`config.mk`:
```
export PLATFORM = asap7
export DESIGN_NAME = gpr_write_arbiter_flat
export DESIGN_NICKNAME = d
export VERILOG_FILES = /design/src/rtl/gpr_write_arbiter_if.sv /design/src/rtl/gpr_write_arbiter.sv /design/src/flat_wrapper.sv
export SDC_FILE = /design/constraint.sdc
export NUM_CORES = 1
export LEC_CHECK = 0
export ABC_AREA = 1
export BUFFER_PORTS_ARGS = -buffer_cell BUFx2_ASAP7_75t_R
export CORE_MARGIN = 3
export CORE_UTILIZATION = 30
export CORNER = WC
export CTS_CLUSTER_SIZE = 28
export DETAILED_ROUTE_END_ITERATION = 7
export SYNTH_ARGS = -nofsm -noshare
export SYNTH_HDL_FRONTEND = slang
export SYNTH_SLANG_ARGS = --single-unit
```
`constraint.sdc`:
```
# times in ps, capacitances in fF
create_clock -name system_clock -period 433 [get_ports system_clock]
set_input_delay 21.65 -clock system_clock [delete_from_list [all_inputs] [get_ports system_clock]]
set_output_delay 21.65 -clock system_clock [all_outputs]
set_load 1 [all_outputs]
```
`src/rtl/gpr_write_arbiter_if.sv`:
```
// ---------------------------------------------------------------------------
// gpr_write_arbiter_if
//
// Purpose:
//   Groups the signals between the two register-file write producers, the
//   write arbiter and the register file's single write port.
//
// Signals:
//   wb_valid / wb_ready / wb_address / wb_data   writeback-stage request
//   mc_valid / mc_ready / mc_address / mc_data   multi-cycle unit request
//   gpr_write_enable / _address / _data          registered write port
//   mc_forced                                    mc grant forced by starvation
//   (GPR_WRITE_ARBITER_BYPASS_EN only)
//   rd_address_1/2, rf_read_data_1/2             read ports seen by the file
//   bypass_data_1/2                              forwarded read data
//
// Modports:
//   slave  - the arbiter (consumes requests, produces grants/write port)
//   master - the producer/system side (drives requests, observes grants)
//
// Optional feature macro: GPR_WRITE_ARBITER_BYPASS_EN
// ---------------------------------------------------------------------------
interface gpr_write_arbiter_if;

    logic        wb_valid;
    logic        wb_ready;
    logic [4:0]  wb_address;
    logic [31:0] wb_data;

    logic        mc_valid;
    logic        mc_ready;
    logic [4:0]  mc_address;
    logic [31:0] mc_data;

    logic        gpr_write_enable;
    logic [4:0]  gpr_write_address;
    logic [31:0] gpr_write_data;

    logic        mc_forced;

`ifdef GPR_WRITE_ARBITER_BYPASS_EN
    logic [4:0]  rd_address_1;
    logic [4:0]  rd_address_2;
    logic [31:0] rf_read_data_1;
    logic [31:0] rf_read_data_2;
    logic [31:0] bypass_data_1;
    logic [31:0] bypass_data_2;

    modport slave (
        input  wb_valid, wb_address, wb_data,
        input  mc_valid, mc_address, mc_data,
        output wb_ready, mc_ready, mc_forced,
        output gpr_write_enable, gpr_write_address, gpr_write_data,
        input  rd_address_1, rd_address_2, rf_read_data_1, rf_read_data_2,
        output bypass_data_1, bypass_data_2
    );

    modport master (
        output wb_valid, wb_address, wb_data,
        output mc_valid, mc_address, mc_data,
        input  wb_ready, mc_ready, mc_forced,
        input  gpr_write_enable, gpr_write_address, gpr_write_data,
        output rd_address_1, rd_address_2, rf_read_data_1, rf_read_data_2,
        input  bypass_data_1, bypass_data_2
    );
`else
    modport slave (
        input  wb_valid, wb_address, wb_data,
        input  mc_valid, mc_address, mc_data,
        output wb_ready, mc_ready, mc_forced,
        output gpr_write_enable, gpr_write_address, gpr_write_data
    );

    modport master (
        output wb_valid, wb_address, wb_data,
        output mc_valid, mc_address, mc_data,
        input  wb_ready, mc_ready, mc_forced,
        input  gpr_write_enable, gpr_write_address, gpr_write_data
    );
`endif

endinterface

```
`src/rtl/gpr_write_arbiter.sv`:
```
// ---------------------------------------------------------------------------
// gpr_write_arbiter
//
// Purpose:
//   Shares the general-purpose register file's single write port between the
//   in-order writeback stage (wb) and the multi-cycle execution unit (mc).
//   wb has fixed priority; a saturating starvation counter forces an mc grant
//   once mc has lost MAX_WAIT consecutive cycles while valid. The granted
//   request is registered and drives the register file write port directly.
//
// Parameters:
//   MAX_WAIT   - consecutive denied cycles before a forced mc grant
//                (legal 1 .. 2**WAIT_WIDTH-1)
//   WAIT_WIDTH - width of the starvation counter
//
// Ports:
//   system_clock    rising-edge clock
//   system_reset_n  asynchronous active-low reset
//   bus             gpr_write_arbiter_if.slave (requests, grants, write port,
//                   mc_forced, and bypass read ports when enabled)
//
// Optional feature macro: GPR_WRITE_ARBITER_BYPASS_EN
//   Adds combinational read forwarding from the registered write port so a
//   consumer sees a value in the cycle the file is still committing it.
// ---------------------------------------------------------------------------
module gpr_write_arbiter #(
    parameter int MAX_WAIT   = 4,
    parameter int WAIT_WIDTH = 4
) (
    input  logic                  system_clock,
    input  logic                  system_reset_n,
    gpr_write_arbiter_if.slave    bus
);

    localparam logic [WAIT_WIDTH-1:0] MAX_WAIT_C = WAIT_WIDTH'(MAX_WAIT);

    // -----------------------------------------------------------------------
    // State
    // -----------------------------------------------------------------------
    logic [WAIT_WIDTH-1:0] wait_count_q;
    logic [WAIT_WIDTH-1:0] wait_count_d;

    logic                  gpr_write_enable_q;
    logic                  gpr_write_enable_d;
    logic [4:0]            gpr_write_address_q;
    logic [4:0]            gpr_write_address_d;
    logic [31:0]           gpr_write_data_q;
    logic [31:0]           gpr_write_data_d;

    // -----------------------------------------------------------------------
    // Grant logic
    // -----------------------------------------------------------------------
    logic forced;
    logic mc_grant;
    logic wb_grant;

    // Grants are qualified with the reset input so that nothing is accepted
    // (and no producer believes it transferred) while reset is held.
    always_comb begin
        forced   = system_reset_n && bus.mc_valid && (wait_count_q == MAX_WAIT_C);
        mc_grant = system_reset_n && bus.mc_valid && (!bus.wb_valid || forced);
        wb_grant = system_reset_n && bus.wb_valid && !forced;
    end

    assign bus.wb_ready  = wb_grant;
    assign bus.mc_ready  = mc_grant;
    assign bus.mc_forced = forced;

    // -----------------------------------------------------------------------
    // Starvation counter: counts consecutive cycles mc is valid but denied.
    // It clears whenever mc withdraws or wins, and saturates at MAX_WAIT;
    // reaching MAX_WAIT makes the very next evaluation a forced grant, which
    // then clears it, so the saturation hold only matters defensively.
    // -----------------------------------------------------------------------
    always_comb begin
        wait_count_d = wait_count_q;
        if (!bus.mc_valid || mc_grant) begin
            wait_count_d = '0;
        end else if (wait_count_q != MAX_WAIT_C) begin
            wait_count_d = wait_count_q + WAIT_WIDTH'(1);
        end
    end

    // -----------------------------------------------------------------------
    // Output stage next-state
    // Address/data track the granted port on every transfer, including
    // register 0; only the enable is suppressed for register 0 so x0 stays
    // hard-wired to zero in the file.
    // -----------------------------------------------------------------------
    always_comb begin
        gpr_write_enable_d  = 1'b0;
        gpr_write_address_d = gpr_write_address_q;
        gpr_write_data_d    = gpr_write_data_q;
        if (mc_grant) begin
            gpr_write_address_d = bus.mc_address;
            gpr_write_data_d    = bus.mc_data;
            gpr_write_enable_d  = (bus.mc_address != 5'd0);
        end else if (wb_grant) begin
            gpr_write_address_d = bus.wb_address;
            gpr_write_data_d    = bus.wb_data;
            gpr_write_enable_d  = (bus.wb_address != 5'd0);
        end
    end

    // -----------------------------------------------------------------------
    // Registers. The asynchronous reset drops an in-flight write immediately;
    // producers re-present their requests after reset.
    // -----------------------------------------------------------------------
    always_ff @(posedge system_clock or negedge system_reset_n) begin
        if (!system_reset_n) begin
            wait_count_q        <= '0;
            gpr_write_enable_q  <= 1'b0;
            gpr_write_address_q <= 5'd0;
            gpr_write_data_q    <= 32'd0;
        end else begin
            wait_count_q        <= wait_count_d;
            gpr_write_enable_q  <= gpr_write_enable_d;
            gpr_write_address_q <= gpr_write_address_d;
            gpr_write_data_q    <= gpr_write_data_d;
        end
    end

    assign bus.gpr_write_enable  = gpr_write_enable_q;
    assign bus.gpr_write_address = gpr_write_address_q;
    assign bus.gpr_write_data    = gpr_write_data_q;

`ifdef GPR_WRITE_ARBITER_BYPASS_EN
    // -----------------------------------------------------------------------
    // Read forwarding: during the cycle the registered write is presented the
    // file still returns the old value, so substitute the pending write data.
    // Register 0 is never forwarded (the write to it is never issued anyway).
    // -----------------------------------------------------------------------
    logic [4:0]  rd_address [2];
    logic [31:0] rf_read_data [2];
    logic [31:0] bypass_data [2];

    assign rd_address[0]   = bus.rd_address_1;
    assign rd_address[1]   = bus.rd_address_2;
    assign rf_read_data[0] = bus.rf_read_data_1;
    assign rf_read_data[1] = bus.rf_read_data_2;

    for (genvar gi = 0; gi < 2; gi++) begin : g_bypass
        always_comb begin
            bypass_data[gi] = rf_read_data[gi];
            if (gpr_write_enable_q &&
                (gpr_write_address_q == rd_address[gi]) &&
                (rd_address[gi] != 5'd0)) begin
                bypass_data[gi] = gpr_write_data_q;
            end
        end
    end

    assign bus.bypass_data_1 = bypass_data[0];
    assign bus.bypass_data_2 = bypass_data[1];
`endif

endmodule

```
`src/flat_wrapper.sv`:
```
// flat-port wrapper written by rule: the top's interface ports become plain ports
module gpr_write_arbiter_flat 
#(
    parameter int MAX_WAIT   = 4,
    parameter int WAIT_WIDTH = 4
)
  (system_clock, system_reset_n, bus_wb_valid, bus_wb_address, bus_wb_data, bus_mc_valid, bus_mc_address, bus_mc_data, bus_wb_ready, bus_mc_ready, bus_mc_forced, bus_gpr_write_enable, bus_gpr_write_address, bus_gpr_write_data);
  gpr_write_arbiter_if bus_i ();
  input  logic system_clock;
  input  logic system_reset_n;
  input wire logic [$bits(bus_i.wb_valid)-1:0] bus_wb_valid;
  input wire logic [$bits(bus_i.wb_address)-1:0] bus_wb_address;
  input wire logic [$bits(bus_i.wb_data)-1:0] bus_wb_data;
  input wire logic [$bits(bus_i.mc_valid)-1:0] bus_mc_valid;
  input wire logic [$bits(bus_i.mc_address)-1:0] bus_mc_address;
  input wire logic [$bits(bus_i.mc_data)-1:0] bus_mc_data;
  output wire logic [$bits(bus_i.wb_ready)-1:0] bus_wb_ready;
  output wire logic [$bits(bus_i.mc_ready)-1:0] bus_mc_ready;
  output wire logic [$bits(bus_i.mc_forced)-1:0] bus_mc_forced;
  output wire logic [$bits(bus_i.gpr_write_enable)-1:0] bus_gpr_write_enable;
  output wire logic [$bits(bus_i.gpr_write_address)-1:0] bus_gpr_write_address;
  output wire logic [$bits(bus_i.gpr_write_data)-1:0] bus_gpr_write_data;
  assign bus_i.wb_valid = bus_wb_valid;
  assign bus_i.wb_address = bus_wb_address;
  assign bus_i.wb_data = bus_wb_data;
  assign bus_i.mc_valid = bus_mc_valid;
  assign bus_i.mc_address = bus_mc_address;
  assign bus_i.mc_data = bus_mc_data;
  assign bus_wb_ready = bus_i.wb_ready;
  assign bus_mc_ready = bus_i.mc_ready;
  assign bus_mc_forced = bus_i.mc_forced;
  assign bus_gpr_write_enable = bus_i.gpr_write_enable;
  assign bus_gpr_write_address = bus_i.gpr_write_address;
  assign bus_gpr_write_data = bus_i.gpr_write_data;
  gpr_write_arbiter #(.MAX_WAIT(MAX_WAIT), .WAIT_WIDTH(WAIT_WIDTH)) u_core (.system_clock(system_clock), .system_reset_n(system_reset_n), .bus(bus_i));
endmodule
```
`asap7_excerpts/config.mk`:
```
# Excerpt of asap7/config.mk
# A value set with ?= is a default, which the design's own settings replace.
export DONT_USE_CELLS          = *x1p*_ASAP7* *xp*_ASAP7*
export DONT_USE_CELLS          += SDF* ICG*
export PLACE_DENSITY ?= 0.60
export MIN_ROUTING_LAYER       ?= M2
export MIN_CLK_ROUTING_LAYER   ?= M4
export MAX_ROUTING_LAYER       ?= M7
```
`asap7_excerpts/tech.lef`:
```
# Excerpt of asap7/lef/asap7_tech_1x_201209.lef
LAYER M2
  TYPE ROUTING ;
  DIRECTION HORIZONTAL ;
  WIDTH 0.018 ;
  PITCH 0.045 0.036 ;
END M2
LAYER M3
  TYPE ROUTING ;
  DIRECTION VERTICAL ;
  PITCH 0.036 ;
  WIDTH 0.018 ;
END M3
LAYER M4
  TYPE ROUTING ;
  DIRECTION HORIZONTAL ;
  PITCH 0.048 ;
  WIDTH 0.024 ;
END M4
LAYER M5
  TYPE ROUTING ;
  DIRECTION VERTICAL ;
  PITCH 0.048 ;
  WIDTH 0.024 ;
END M5
LAYER M6
  TYPE ROUTING ;
  DIRECTION HORIZONTAL ;
  PITCH 0.064 ;
  WIDTH 0.032 ;
END M6
LAYER M7
  TYPE ROUTING ;
  DIRECTION VERTICAL ;
  PITCH 0.064 ;
  WIDTH 0.032 ;
  TYPE ROUTING ;
  DIRECTION VERTICAL ;
END M7
# Excerpt of asap7/lef/asap7sc7p5t_28_R_1x_220121a.lef
SITE asap7sc7p5t
  CLASS CORE ;
  SIZE 0.054 BY 0.270 ;
END asap7sc7p5t
```
`asap7_excerpts/setRC.tcl`:
```
# Excerpt of asap7/setRC.tcl
# kohm/um and fF/um, for estimates until the routed wires are extracted.
set_layer_rc -layer M2 -resistance 4.62311E-02 -capacitance 1.84542E-01
set_layer_rc -layer M3 -resistance 3.63251E-02 -capacitance 1.53955E-01
set_layer_rc -layer M4 -resistance 2.03083E-02 -capacitance 1.89434E-01
set_layer_rc -layer M5 -resistance 1.93005E-02 -capacitance 1.71593E-01
set_layer_rc -layer M6 -resistance 1.18619E-02 -capacitance 1.76146E-01
set_layer_rc -layer M7 -resistance 1.25311E-02 -capacitance 1.47030E-01
set_wire_rc -signal -resistance 3.23151E-02 -capacitance 1.73323E-01
set_wire_rc -clock -resistance 5.13971E-02 -capacitance 1.44549E-01
```
`asap7_excerpts/cells.lib`:
```
/* An excerpt, not the whole library; the values are those that the flow read. It holds, for a
   selection of cell families, the type with the most total area after synthesis of the first run.
   Some cells of the worst setup path after synthesis of the first run are included. Delay tables
   are given for some arcs of that path, cut to the rows and columns near its slews and loads.
   Further tables are examples, with their first few index points only. All files have the units and
   conditions of the first. Other cells, attributes and tables are omitted. */
/* asap7/lib/NLDM/asap7sc7p5t_AO_RVT_SS_nldm_211120.lib.gz */
library (asap7sc7p5t_AO_RVT_SS_nldm_211120) {
  delay_model : table_lookup;
  capacitive_load_unit (1,ff);
  leakage_power_unit : "1pW";
  time_unit : "1ps";
  voltage_unit : "1V";
  nom_temperature : 100;
  nom_voltage : 0.63;
  operating_conditions (PVT_0P63V_100C) {
    process : 1;
    temperature : 100;
    voltage : 0.63;
  }
  lu_table_template (delay_template_7x7_x1) {
    variable_1 : input_net_transition;
    variable_2 : total_output_net_capacitance;
  }
  power_lut_template (power_template_7x7_x1) {
    variable_1 : input_transition_time;
    variable_2 : total_output_net_capacitance;
  }
  cell (AOI21x1_ASAP7_75t_R) {
    area : 0.11664;
    leakage_power () {
      value : 1808.77;
    }
    pin (Y) {
      direction : output;
      function : "(!A1 * !B) + (!A2 * !B)";
      timing () {
        related_pin : "A2";
        timing_sense : negative_unate;
        timing_type : combinational;
        cell_fall (delay_template_7x7_x1) {
          index_1 ("20, 40");
          index_2 ("1.44, 2.88, 5.76");
          values ( \
            "18.0327, 24.4116, 37.0325", \
            "22.541, 29.6529, 42.3561" \
          );
        }
      }
      internal_power () {
        related_pin : "B";
        when : "(!A1 * !A2)";
        rise_power (power_template_7x7_x1) {
          index_1 ("5, 10");
          index_2 ("0.36, 0.72, 1.44");
          values ( \
            "0.200652, 0.203109, 0.205499", \
            "0.197194, 0.198497, 0.201879" \
          );
        }
      }
    }
    pin (A1) {
      direction : input;
      capacitance : 1.02945;
    }
    pin (A2) {
      direction : input;
      capacitance : 0.885352;
    }
    pin (B) {
      direction : input;
      capacitance : 1.06635;
    }
  }
}
/* asap7/lib/NLDM/asap7sc7p5t_INVBUF_RVT_SS_nldm_220122.lib.gz */
library (asap7sc7p5t_INVBUF_RVT_SS_nldm_211120) {
  lu_table_template (delay_template_7x7_x1) {
    variable_1 : input_net_transition;
    variable_2 : total_output_net_capacitance;
  }
  cell (BUFx6f_ASAP7_75t_R) {
    area : 0.1458;
    pin (Y) {
      direction : output;
      function : "A";
      timing () {
        related_pin : "A";
        timing_sense : positive_unate;
        timing_type : combinational;
        cell_fall (delay_template_7x7_x1) {
          index_1 ("40, 80");
          index_2 ("5.76, 11.52");
          values ( \
            "39.0962, 44.7122", \
            "49.4843, 55.4354" \
          );
        }
      }
    }
    pin (A) {
      direction : input;
      capacitance : 1.11924;
    }
  }
}
/* asap7/lib/NLDM/asap7sc7p5t_OA_RVT_SS_nldm_211120.lib.gz */
library (asap7sc7p5t_OA_RVT_SS_nldm_211120) {
  lu_table_template (delay_template_7x7_x1) {
    variable_1 : input_net_transition;
    variable_2 : total_output_net_capacitance;
  }
  cell (OAI21x1_ASAP7_75t_R) {
    area : 0.11664;
    leakage_power () {
      value : 1909.21;
    }
    pin (Y) {
      direction : output;
      function : "(!A1 * !A2) + (!B)";
      timing () {
        related_pin : "A1";
        timing_sense : negative_unate;
        timing_type : combinational;
        cell_rise (delay_template_7x7_x1) {
          index_1 ("5, 10, 20");
          index_2 ("0.72, 1.44");
          values ( \
            "15.1121, 19.7883", \
            "16.5229, 21.1769", \
            "19.5484, 24.2141" \
          );
        }
      }
    }
    pin (A1) {
      direction : input;
      capacitance : 1.02824;
    }
    pin (A2) {
      direction : input;
      capacitance : 0.874367;
    }
    pin (B) {
      direction : input;
      capacitance : 1.16756;
    }
  }
}
/* asap7/lib/NLDM/asap7sc7p5t_SEQ_RVT_SS_nldm_220123.lib */
library (asap7sc7p5t_SEQ_RVT_SS_nldm_220123) {
  lu_table_template (delay_template_7x7) {
    variable_1 : input_net_transition;
    variable_2 : total_output_net_capacitance;
  }
  power_lut_template (passive_power_template_7x1) {
    variable_1 : input_transition_time;
  }
  cell (DFFASRHQNx1_ASAP7_75t_R) {
    area : 0.37908;
    leakage_power () {
      value : 4004.39;
    }
    pin (QN) {
      direction : output;
      function : "IQN";
      timing () {
        related_pin : "CLK";
        timing_sense : non_unate;
        timing_type : rising_edge;
        cell_fall (delay_template_7x7) {
          index_1 ("5, 10, 20");
          index_2 ("1.44, 2.88, 5.76, 11.52");
          values ( \
            "89.6984, 103.894, 124.444, 157.11", \
            "91.5516, 105.75, 126.286, 158.988", \
            "95.2297, 109.433, 129.978, 162.66" \
          );
        }
      }
    }
    pin (CLK) {
      direction : input;
      capacitance : 0.433982;
      internal_power () {
        when : "(!D * !RESETN * !SETN * !QN)";
        rise_power (passive_power_template_7x1) {
          index_1 ("5, 10");
          values ( \
            "0.212268, 0.210696" \
          );
        }
      }
    }
    pin (D) {
      direction : input;
      capacitance : 0.527811;
    }
    pin (RESETN) {
      direction : input;
      capacitance : 0.704025;
    }
    pin (SETN) {
      direction : input;
      capacitance : 1.02641;
    }
    ff (IQN,IQNN) {
      clear : "!SETN";
      clocked_on : "CLK";
      next_state : "!D";
      preset : "!RESETN";
    }
  }
}
/* asap7/lib/NLDM/asap7sc7p5t_SIMPLE_RVT_SS_nldm_211120.lib.gz */
library (asap7sc7p5t_SIMPLE_RVT_SS_nldm_211120) {
  lu_table_template (delay_template_7x7_x1) {
    variable_1 : input_net_transition;
    variable_2 : total_output_net_capacitance;
  }
  cell (AND2x4_ASAP7_75t_R) {
    area : 0.1458;
    pin (Y) {
      direction : output;
      function : "(A * B)";
      timing () {
        related_pin : "A";
        timing_sense : positive_unate;
        timing_type : combinational;
        cell_fall (delay_template_7x7_x1) {
          index_1 ("40, 80, 160");
          index_2 ("2.88, 5.76, 11.52");
          values ( \
            "41.166, 45.7894, 53.7064", \
            "52.9337, 57.8123, 65.9665", \
            "68.7094, 74.0895, 82.6853" \
          );
        }
      }
    }
    pin (A) {
      direction : input;
      capacitance : 0.952813;
    }
    pin (B) {
      direction : input;
      capacitance : 0.914873;
    }
  }
  cell (NAND2x2_ASAP7_75t_R) {
    area : 0.1458;
    pin (Y) {
      direction : output;
      function : "(!A) + (!B)";
      timing () {
        related_pin : "A";
        timing_sense : negative_unate;
        timing_type : combinational;
        cell_rise (delay_template_7x7_x1) {
          index_1 ("10, 20");
          index_2 ("2.88, 5.76, 11.52");
          values ( \
            "21.4107, 30.8339, 49.3791", \
            "24.9434, 34.3372, 53.0471" \
          );
        }
      }
    }
    pin (A) {
      direction : input;
      capacitance : 1.79122;
    }
    pin (B) {
      direction : input;
      capacitance : 1.91095;
    }
  }
}
```
# ---- After elaboration in Yosys (flattened, before gate mapping)
# Index checks and enable logic that the tools add are counted.
dict set report classes {
  mux 8
  n_reduce_logical 14
  eq_ne 2
  n_addsub 1
}
# op count
set ops {}
lappend ops {{32-bit 2-to-1 mux} 2}
lappend ops {{5-bit 2-to-1 mux} 2}
lappend ops {{5-bit nonzero test} 2}
lappend ops {{4-bit 2-to-1 mux} 2}
lappend ops {{1-bit logical AND} 5}
lappend ops {{4-bit by 1-bit adder with 4-bit output (second input constant)} 1}
lappend ops {{4-bit by 3-bit equality test with 1-bit output (second input constant)} 1}
lappend ops {{4-bit by 3-bit != test with 1-bit output (second input constant)} 1}
lappend ops {{2-bit nonzero test} 2}
lappend ops {{1-bit logical NOT} 3}
lappend ops {{1-bit logical OR} 2}
lappend ops {{1-bit 2-to-1 mux} 2}
dict set report totals {
  elab_cells 29
  register_bits 42
  out_inout_bits 41
  inputBits 78
}

# ---- Depth between registers and ports, before layout
# Gate-level depths: netlist of the first run.
dict set report depth {
  depth_word 6
  depth_mapped 7
}

# ---- Worst setup path before layout of the first run
# Ideal clock, no wire load.
dict set report synth_path {
  kind {register to register}
  start {reg u_core.wait_count_q[0]}
  end {reg u_core.gpr_write_address_q[1] (netlist: u_core.bus.gpr_write_address[1])}
  setup_slack_ps 86.9
  t_arrival_ps 309.8
  setup_ps 36.3
  synth_period_minus_slack_ps 346.1
  n_path_buf 1
  required_time_ps 396.7
  path_stages_with_launch 7
  cell_sequence {DFFASRHQNx1 > AND2x4 > NAND2x2 > AOI21x1 > BUFx6f > AND2x4 > OAI21x1}
}
dict set report synth_via {
  elab_chain_cells 5
}
# element line_no
set synth_rtl {}
lappend synth_rtl {{from (decl)} gpr_write_arbiter.sv:40} ;# logic [WAIT_WIDTH-1:0] wait_count_q;
lappend synth_rtl {{from (signal assigned)} gpr_write_arbiter.sv:116} ;# wait_count_q <= wait_count_d;
lappend synth_rtl {{4-bit by 3-bit equality test with 1-bit output (*)} gpr_write_arbiter.sv:60} ;# forced = system_reset_n && bus.mc_valid && (wait_count_q == MAX_WAIT_C);
lappend synth_rtl {{1-bit logical AND (*)} gpr_write_arbiter.sv:60}
lappend synth_rtl {{1-bit logical OR / 1-bit logical NOT (equally long branches)} {gpr_write_arbiter.sv:61, gpr_write_arbiter.sv:62}}
lappend synth_rtl {{1-bit logical AND (on tied branches)} {gpr_write_arbiter.sv:61, gpr_write_arbiter.sv:62}}
lappend synth_rtl {{5-bit 2-to-1 mux / 2-bit nonzero test (equally long branches)} --}
lappend synth_rtl {{to (signal assigned)} gpr_write_arbiter.sv:118} ;# gpr_write_address_q <= gpr_write_address_d;
lappend synth_rtl {{to (decl)} gpr_write_arbiter.sv:45} ;# logic [4:0] gpr_write_address_q;
# Every way passes the cells marked *; elsewhere a longest branch is shown, timed or not.
# A chain may end at the register's enable or synchronous reset.

# ---- Final worst setup path of the first run
dict set report layout_path {
  start {reg u_core.wait_count_q[1]}
  end {out bus_mc_ready}
}
dict set report layout_via {
  elab_chain_cells 4
}
# element line_no
set layout_rtl {}
lappend layout_rtl {{4-bit by 3-bit equality test with 1-bit output} gpr_write_arbiter.sv:60}
lappend layout_rtl {{1-bit logical AND} gpr_write_arbiter.sv:60}
lappend layout_rtl {{1-bit logical OR} gpr_write_arbiter.sv:61} ;# mc_grant = system_reset_n && bus.mc_valid && (!bus.wb_valid || forced);
lappend layout_rtl {{1-bit logical AND} gpr_write_arbiter.sv:61}
lappend layout_rtl {{to (decl)} flat_wrapper.sv:18} ;# output wire logic [$bits(bus_i.mc_ready)-1:0] bus_mc_ready;
# No other way between the ends.

# ---- Use of the excerpt's cells after synthesis of the first run
# lib_cell count area_um2
set synth_cell_usage {}
lappend synth_cell_usage {DFFASRHQNx1 42 15.921}
lappend synth_cell_usage {AOI21x1 74 8.631}
lappend synth_cell_usage {OAI21x1 40 4.666}
lappend synth_cell_usage {BUFx6f 6 0.875}
lappend synth_cell_usage {NAND2x2 3 0.437}
lappend synth_cell_usage {AND2x4 2 0.292}
lappend synth_cell_usage {{types not in the excerpt (17)} 119 8.719}
lappend synth_cell_usage {total 286 39.541}

# ---- Cell delays on the worst setup path before layout of the first run
# Ideal clock, no wire load.
dict set report synth_launch {
  kind {register to register}
  launch_clock_arrival_ps 0.0
}
# lib_cell arc edges input_transition_ps output_load_fF arc_delay_ps
set synth_path_arcs {}
lappend synth_path_arcs {DFFASRHQNx1 {CLK -> QN} {rise -> fall} 0.0 3.31 105.1}
lappend synth_path_arcs {AND2x4 {A -> Y} {fall -> fall} 64.2 3.96 50.1}
lappend synth_path_arcs {NAND2x2 {A -> Y} {fall -> rise} 19.3 3.74 27.5}
lappend synth_path_arcs {AOI21x1 {A2 -> Y} {rise -> fall} 37.6 4.47 36.0}
lappend synth_path_arcs {BUFx6f {A -> Y} {fall -> fall} 51.0 8.85 45.0}
lappend synth_path_arcs {AND2x4 {B -> Y} {fall -> fall} 23.1 1.02 30.6}
lappend synth_path_arcs {OAI21x1 {A1 -> Y} {fall -> rise} 10.6 0.53 15.5}
dict set report synth_path_end {
  t_arrival_ps 309.8
  required_time_ps 396.7
  setup_slack_ps 86.9
}

==> results of run 1 <==
[cell families after synthesis]
kind of cell	synth area share [%]
other cells	0.111
flops	40.3
xor+xnor	0.811
buf+inv	10.9
simple gates	14.3
compound gates	33.6
[registers in the layout, indices dropped and copies added (netlist names)]
register / flops
u_core.wait_count_q: 4
u_core.bus.gpr_write_enable: 1
u_core.bus.gpr_write_data: 32
u_core.bus.gpr_write_address: 5
[metal layers]
| metal | up-vias | share of wire [%] | global-route usage [%] |
|---|---|---|---|
| M3 | 234 | 38 | 7.77 |
| M5 | 0 | 11 | 3.34 |
| M6 | 0 | 0 | 0 |
| M4 | 72 | 15 | 3.28 |
| M7 | - | 0 | 0 |
| M2 | 1942 | 36 | 10.5 |
| M1 | 1517 | - | - |
[power by group through the flow]
stage	registers [mW]	clock network [mW]	logic [mW]
6_report	0.0986	0.0621	0.112
5_1_grt	0.0993	0.0663	0.120
4_1_cts	0.0987	0.0635	0.106
3_5_place_dp	0.101	0	0.0866
3_3_place_gp	0.101	0	0.0860
2_1_floorplan	0.0998	0	0.0548
[layout by cell type, fill, tap and decap left out, drive strengths merged]
cell and count:
BUF 291, AOI21 74, INV 45, DFFASRHQN 42, TIEHI 42, OAI21 40
AND3 36, NAND2 8, NOR2 7, AND2 3, OR3 2, XOR2 2
OR2 1, OR4 1, NOR3 1
[worst paths after layout]
| path | start | end | cells past startpoint |
|---|---|---|---|
| worst max-delay path | u_core.wait_count_q[1] | bus_mc_ready | 5 |
| worst max register to register | u_core.wait_count_q[1] | u_core.bus.gpr_write_address[1] | 7 |
| max in group asynchronous | system_reset_n | u_core.bus.gpr_write_data[6] | 4 |
| worst min-delay path | bus_mc_valid | u_core.wait_count_q[2] | 4 |
| worst min register to register | u_core.wait_count_q[3] | u_core.wait_count_q[3] | 3 |
| min in group asynchronous | system_reset_n | u_core.bus.gpr_write_address[2] | 4 |
[synth_stat cells (all sizes together)]
cell / number
INV: 44
NOR2: 7
TIEHI: 1
OR4: 1
OR3: 2
OAI21: 40
NAND2: 8
AND2: 3
NOR3: 1
AND3: 36
DFFASRHQN: 42
AOI21: 74
BUF: 24
OR2: 1
XOR2: 2
[worst max-delay path, cell delays in order (launching register included)]
cell and delay, ps:
DFFASRHQNx1 111, AND2x4 47, NAND2x2 29, AOI21x1 28, BUFx10 50, BUFx2 38
[cell type report]
class,count,area (um^2),share of cell area (%)
flip-flops and latches,42,15.9,25.1
repair buffers,284,21.1,33.3
inverters,44,1.94,3.06
tie cells,42,1.84,2.89
well taps,82,2.39,3.77
multi-input cells,175,19.3,30.4
clock inverters,1,0.0729,0.115
clock buffers,7,0.919,1.45
[stage by stage]
step	std cells	total power [mW]	util, %	hold WS [ps]	instance area (um^2)
6_report	677	0.273	50.1	7.50	63.5
3_3_place_gp	513	0.187	40.3	20.7	51.0
4_1_cts	627	0.268	47.1	-36.2	59.7
5_1_grt	677	0.285	50.1	6.19	63.5
2_1_floorplan	327	0.155	-	-6.60	41.3
3_5_place_dp	513	0.188	40.3	20.9	51.0
[repair_timing]
item,in CTS,in global routing
gates cloned,0,1
resized for setup,0,2
setup buffers,1,3
setup endpoints to repair,1,1
hold buffers,105,46
hold endpoints to repair,44,41
pin swaps,0,1
==> out/results.tsv, run 1 <==
metric	value	unit
Core ar.	127	um^2
setup TNS	0	ps
DRC errors left	0	
drt pass-1 iters	4	
Reg clk slew, reported paths	39	ps
RSZ-0062 raised after global routing	no	
Clk network pwr share	22.8	%
Num CTS Buffers	5	
clk root buf	BUFx4	
register share of total power	36.1	%
Comb pwr share	41.1	%
leakage power	602	nW
Synthesis Warnings	1	
Least-Margin Pin Slew	211	ps
post-synthesis sequential area ratio	40.3	%
Cells after Synth	286	
Total Nets Final	672	
crit-path max FO	16	
internal reg-to-reg setup slack	30	ps
DR iter-0 viols	68	
Final WS setup	25.6	ps
Die ar.	306	um^2
Skew-Pair Late Insertion Delay	81	ps
Setup CP Type	flop to primary output	
Power per Cell Area	4300	nW/um^2
Yosys cell types	23	
GRT Residual Overflow	0	
synth top area cells	DFFASRHQNx1 40%, AOI21x1 22%, OAI21x1 12%	
Fill cells	687	
IO Pins	119	
Routability Congestion	0.526	
arrival time at the worst endpoint	386	ps
syn avg cell area	0.138	um^2
final setup fails	0	
WL M3	499	um
Critical Path RT	411	ps
final HPWL from detailed placement	963	um
Detail Route Antenna Nets	0	
Detailed Route WL	1310	um
M4 Wirelength	195	um
# H-tree levels	2	
Max clock buf depth	2	
die width	17.5	um
M2 WL	471	um
Max-slew headroom	34.2	%
Synth Cell Area	39.5	um^2
status	finished, final reports clean	
vias in the first global route	3576	
fin crit period	407	ps
proportion of layout cells with a drive suffix above 1	51.1	%
CTS tree	built	
period utilisation layout	94.1	%
TritonCTS Sinks	42	
IO Port Bufs	118	
switching pwr	0.0897	mW
Fin Clk Skew	5.45	ps
sw frac	32.9	%
Internal	0.182	mW
Initial Util	31.2	%
VDD IR-drop max	1310	uV
fin. max-slew vios	0	
Inserted Diodes	0	
worst slack, placed	61.7	ps
first-pass GRT wire length	1930	um
GRT Resource Usage Total	4.98	%
HP Class	input port to flop	
max_cap viols	0	
Synth Register Bits	42	
area leader, netlist	DFFASRHQNx1	
crit start category	flop	
routed len/inst	1.94	um
Critical Path End Type	primary output	
Max Fclk	2450	MHz
post-synth top area share	40.3	%
num rows	41	
DR vias	3765	
Area growth, synth to finish	60.5	%
via/cell ratio	5.56	
largest net degree at the start of global routing	40	
Final Hold Viols	0	
die height	17.5	um
(Power assumes the default switching activity.)
==> run 2: changes to the inputs <==
CORE_MARGIN = 0.75   (was 3)
==> out/results.tsv, run 2 (synthesis gave the netlist of run 1 again) <==
metric	value	unit	change
routed len/inst	1.57	um	-19%
setup TNS	0	ps	unchanged
Num CTS Buffers	5		unchanged
fin crit period	414	ps	+6.28 ps
VDD IR-drop max	1370	uV	+4.1%
most frequent cells in the layout	271 x BUFx2, 74 x AOI21x1, 43 x INVx1		
slowest cell on the critical path	DFFASRHQNx1		
TritonCTS Sinks	42		unchanged
Largest stage delay, worst path	118	ps	+7 ps
Die ar.	168	um^2	-45%
Final Hold Viols	0		unchanged
Inserted Diodes	0		unchanged
most frequent CP cell	AOI21x1		
via/cell ratio	5.74		+3.2%
Placed Instances	516		+0.58%
Fill cells	725		+5.5%
status	finished, final reports clean		
Max-slew headroom	30.9	%	-3.3 points
Total Nets Final	668		-0.60%
Reg clk slew, reported paths	40	ps	+2 ps
Critical Path RT	488	ps	+77 ps
proportion of layout cells with a drive suffix above 1	50.8	%	-0.33 points
final setup fails	0		unchanged
Critical R2R Capture	u_core.bus.gpr_write_data[22]		
Power per Cell Area	4230	nW/um^2	-1.6%
Final Instance Area	63.1	um^2	-0.57%
Detail Route Antenna Nets	0		unchanged
max_cap viols	0		unchanged
IO Port Bufs	118		unchanged
Max Fclk	2420	MHz	-1.5%
DR iter-0 viols	47		-31%
die width	13.0	um	-26%
# H-tree levels	2		unchanged
max FFs per register	32		unchanged
Routability Congestion	0.522		-0.80%
largest net degree at the start of global routing	48		+20%
internal reg-to-reg setup slack	19	ps	-10 ps
Reg2Reg Depth	7		unchanged
leakage power	595	nW	-1.2%
most common cell after layout, fill and taps aside	BUFx2		
Least-Margin Pin Slew	221	ps	+10.6 ps
Crit Reg-Reg Startpoint	u_core.wait_count_q[0]		
M2 WL	390	um	-17%
RSZ-0062 raised after global routing	no		
IO Pins	119		unchanged
cell breakdown of the critical path	AND2x4, NAND2x2, AOI21x1, BUFx4f, AOI21x1, AOI21x1, BUFx2		
CTS tree	built		
Initial Util	30.5	%	-0.74 points
drt pass-1 iters	3		-1
GRT Residual Overflow	0		unchanged
num rows	42		+2.4%
WHS	0.562	ps	-6.93 ps
Detailed Route WL	1060	um	-19%
Max clock buf depth	2		unchanged
Fin Clk Skew	4.62	ps	-0.832 ps
clk root buf	BUFx4		
crit-path max FO	13		-3
fin. max-slew vios	0		unchanged
HP Class	input port to asynchronous set/reset pin		
DRC errors left	0		unchanged
GRT Resource Usage Total	7.77	%	+2.8 points
crit start category	flop		
period utilisation layout	95.5	%	+1.4 points
Cell Area, Placed	51.1	um^2	+0.17%
M4 Wirelength	101	um	-48%
first-pass GRT wire length	1690	um	-12%
Setup CP Type	flop to flop		
top sig layer	M5		
Area growth, synth to finish	59.6	%	
vias in the first global route	3772		+5.5%
fin util	48.6	%	-1.5 points
WL M3	513	um	+2.8%
Skew-Pair Late Insertion Delay	82	ps	about the same
Post-Layout Cell Count	675		-0.30%
Critical Path End Type	flop		
Core ar.	130	um^2	+2.4%
final HPWL from detailed placement	707	um	-27%
die height	13.0	um	-26%
arrival time at the worst endpoint	469	ps	+83 ps
DR vias	3875		+2.9%
## run 2: power breakdown
part           total [mW]  internal (mW)  leakage [nW]  switching, mW
sequential         0.0987         0.0916           107        0.00697
combinational       0.110         0.0577           472         0.0519
clock              0.0583         0.0261          15.7         0.0322
total               0.267          0.175           595         0.0910
## run 2: timing repair
item	4_1_cts	5_1_grt
setup buffers	0	3
endpoints found under the hold margin	41	41
setup endpoints to repair	0	27
hold buffers	108	40
gates resized for setup	0	3
## run 2: area by class of cell
cell class,count,area (um^2),share of cell area (%)
Timing Repair Buffer,280,20.8,32.9
Multi-Input combinational cell,175,19.3,30.5
Sequential cell,42,15.9,25.2
Tap cell,84,2.45,3.88
Inverter,44,1.94,3.07
Tie cell,42,1.84,2.91
Clock buffer,6,0.714,1.13
Clock inverter,2,0.190,0.300
## run 2: metal layers
layer,GRT usage (%),vias up
M5,2.45,0
M2,17.5,1999
M7,0,-
M3,15.4,298
M1,-,1509
M4,2.67,69
M6,0,0
## run 2: worst max path at each step
| stage | start | slack, ps | depth (start not counted) | endpoint |
|---|---|---|---|---|
| 2_1_floorplan | u_core.wait_count_q[0] | 87 | 6 | u_core.bus.gpr_write_address[1] |
| 3_3_place_gp | u_core.wait_count_q[0] | 54 | 6 | u_core.bus.gpr_write_data[16] |
| 3_5_place_dp | u_core.wait_count_q[0] | 42 | 6 | u_core.bus.gpr_write_data[15] |
| 4_1_cts | u_core.wait_count_q[0] | 10 | 7 | u_core.bus.gpr_write_data[17] |
| 5_1_grt | u_core.wait_count_q[0] | 0.6 | 7 | u_core.bus.gpr_write_data[22] |
| 6_report | u_core.wait_count_q[0] | 19 | 7 | u_core.bus.gpr_write_data[22] |
## run 2: per-stage QoR
step	power, mW	setup slack (ps)
finish	0.267	19.3
CTS	0.263	10.2
detailed placement	0.186	42.0
floorplan	0.155	86.9
global route	0.278	0.607
global placement	0.185	54.4
## run 2: worst max-delay path: cells and delay by family, from the launching register on
family	cells	cell delay, ps
and+or+nand+nor	2	68
DFF	1	118
AOI/OAI and AO/OA	3	101
buffers and inverters	2	95
==> run 3: changes to the inputs <==
clock period = 520 ps   (was 433 ps; I/O delays follow)
==> out/results.tsv, run 3 (synthesis gave the netlist of run 1 again) <==
metric	value	unit	change
DRC errors left	0		unchanged
CTS Hold Bufs	107		-0.93%
Storage cell area	15.9	um^2	unchanged
die height	13.0	um	unchanged
Final Hold Viols	0		unchanged
Fin Clk Skew	5.82	ps	+1.20 ps
cell breakdown of the critical path	AND2x4, NAND2x2, AOI21x1, BUFx2, BUFx2		
most frequent cells in the layout	261 x BUFx2, 74 x AOI21x1, 43 x INVx1		
Internal	0.149	mW	-15%
Max-slew headroom	19.4	%	-12 points
# H-tree levels	2		unchanged
Least-Margin Pin Slew	258	ps	+36.8 ps
Fill cells	726		+0.14%
CTS tree	built		
leakage power	571	nW	-3.9%
via/cell ratio	5.69		-0.84%
most common cell after layout, fill and taps aside	BUFx2		
Comb pwr share	40.4	%	-0.8 points
vias in the first global route	3746		-0.69%
status	finished, final reports clean		
routed len/inst	1.58	um	+0.73%
Detail Route Antenna Nets	0		unchanged
TritonCTS Sinks	42		unchanged
first-pass GRT wire length	1670	um	-1.2%
max FFs per register	32		unchanged
Total Nets Final	653		-2.2%
Power per Cell Area	3590	nW/um^2	-15%
DR vias	3757		-3.0%
arrival time at the worst endpoint	459	ps	-11 ps
DR iter-0 viols	28		-40%
crit-path max FO	16		+3
Critical Path End Type	primary output		
Worst setup startpoint	u_core.wait_count_q[0]		
max_cap viols	0		unchanged
WHS	1.50	ps	+0.936 ps
fin crit period	485	ps	
Inserted Diodes	0		unchanged
HP Class	input port to flop		
Largest stage delay, worst path	114	ps	-5 ps
Max Fclk	2060	MHz	
GRT Residual Overflow	0		unchanged
final HPWL from detailed placement	690	um	-2.5%
proportion of layout cells with a drive suffix above 1	49.5	%	-1.3 points
IO Port Bufs	118		unchanged
CTS resizes	0		unchanged
slowest cell on the critical path	DFFASRHQNx1		
crit start category	flop		
Routability Congestion	0.525		+0.71%
Area growth, synth to finish	56.4	%	
num rows	42		unchanged
Setup CP Type	flop to primary output		
GRT Resource Usage Total	7.63	%	-0.13 points
Multi-input gate area	19.3	um^2	unchanged
Core ar.	130	um^2	unchanged
Reg clk slew, reported paths	39	ps	-2 ps
Num CTS Buffers	5		unchanged
Critical Path RT	494	ps	+6 ps
Initial Util	30.5	%	unchanged
largest net degree at the start of global routing	47		-2.1%
RSZ-0062 raised after global routing	no		
Die ar.	168	um^2	unchanged
Crit Reg-Reg Startpoint	u_core.wait_count_q[0]		
switching pwr	0.0722	mW	-21%
Max clock buf depth	2		unchanged
fin. max-slew vios	0		unchanged
period utilisation layout	93.2	%	
die width	13.0	um	unchanged
register share of total power	37.1	%	about the same
Clk network pwr share	22.5	%	+0.7 points
drt pass-1 iters	4		+1
sw frac	32.5	%	-1.6 points
clk root buf	BUFx4		
Detailed Route WL	1050	um	-1.5%
most frequent CP cell	BUFx2		
setup TNS	0	ps	unchanged
Setup Fix Bufs, Post-CTS	0		unchanged
Skew-Pair Late Insertion Delay	81	ps	about the same
hold_sp	bus_mc_address[3]		
final setup fails	0		unchanged
IO Pins	119		unchanged
VDD IR-drop max	1220	uV	-10%
-- run 3: cell count changes in the layout (fill, tap and decap cells not counted), sizes merged --
| cell | delta |
|---|---|
| BUF | -13 |
| INV | -2 |
-- run 3: area by class of cell --
type	instances	share of cell area, %
repair buffers	265	31.5
multi-input cells	175	31.2
flip-flops and latches	42	25.7
well taps	84	3.96
inverters	44	3.14
tie cells	42	2.97
clock buffers	8	1.56
-- run 3: worst paths after layout --
check	cells past startpoint	to	slack (ps)
max in group asynchronous	3	u_core.bus.gpr_write_data[5]	434
max	5	bus_mc_ready	35
min reg2reg	2	u_core.wait_count_q[1]	129
max reg2reg	7	u_core.bus.gpr_write_data[23]	82
min	4	u_core.bus.gpr_write_address[3]	1
min in group asynchronous	3	u_core.bus.gpr_write_address[1]	3
-- run 3: power by group through the flow --
| stage | clock [mW] | sequential [mW] | combinational, mW |
|---|---|---|---|
| 2_1_floorplan | 0 | 0.0831 | 0.0457 |
| 3_3_place_gp | 0 | 0.0840 | 0.0698 |
| 3_5_place_dp | 0 | 0.0841 | 0.0702 |
| 4_1_cts | 0.0512 | 0.0823 | 0.0865 |
| 5_1_grt | 0.0536 | 0.0831 | 0.0953 |
| 6_report | 0.0501 | 0.0824 | 0.0898 |
-- run 3: metrics by stage --
stage / instance area, um^2 / util, % / cells / setup slack (ps) / total power, mW
after detailed placement: 50.8 / 39.1 / 514 / 113 / 0.154
after global placement: 50.8 / 39.1 / 514 / 120 / 0.154
after global routing: 61.8 / 47.6 / 660 / 15.8 / 0.232
final: 61.8 / 47.6 / 660 / 35.4 / 0.222
after CTS: 59.6 / 45.9 / 629 / 31.9 / 0.220
after floorplan: 41.3 / - / 327 / 174 / 0.129
-- run 3: worst max-delay path: cells and delay by family (launching register included) --
family	cells	cell delay, ps
simple gates	2	67
buf+inv	2	151
compound gates	1	46
flops	1	114
-- run 3: routing by layer --
layer / part of all wire, % / track usage [%] / wire length [um]
M2: 37 / 16.8 / 391
M3: 50 / 15.6 / 519
M4: 8.2 / 2.72 / 86
M5: 4.6 / 2.12 / 48
M6: 0 / 0 / 0
M7: 0 / 0 / 0
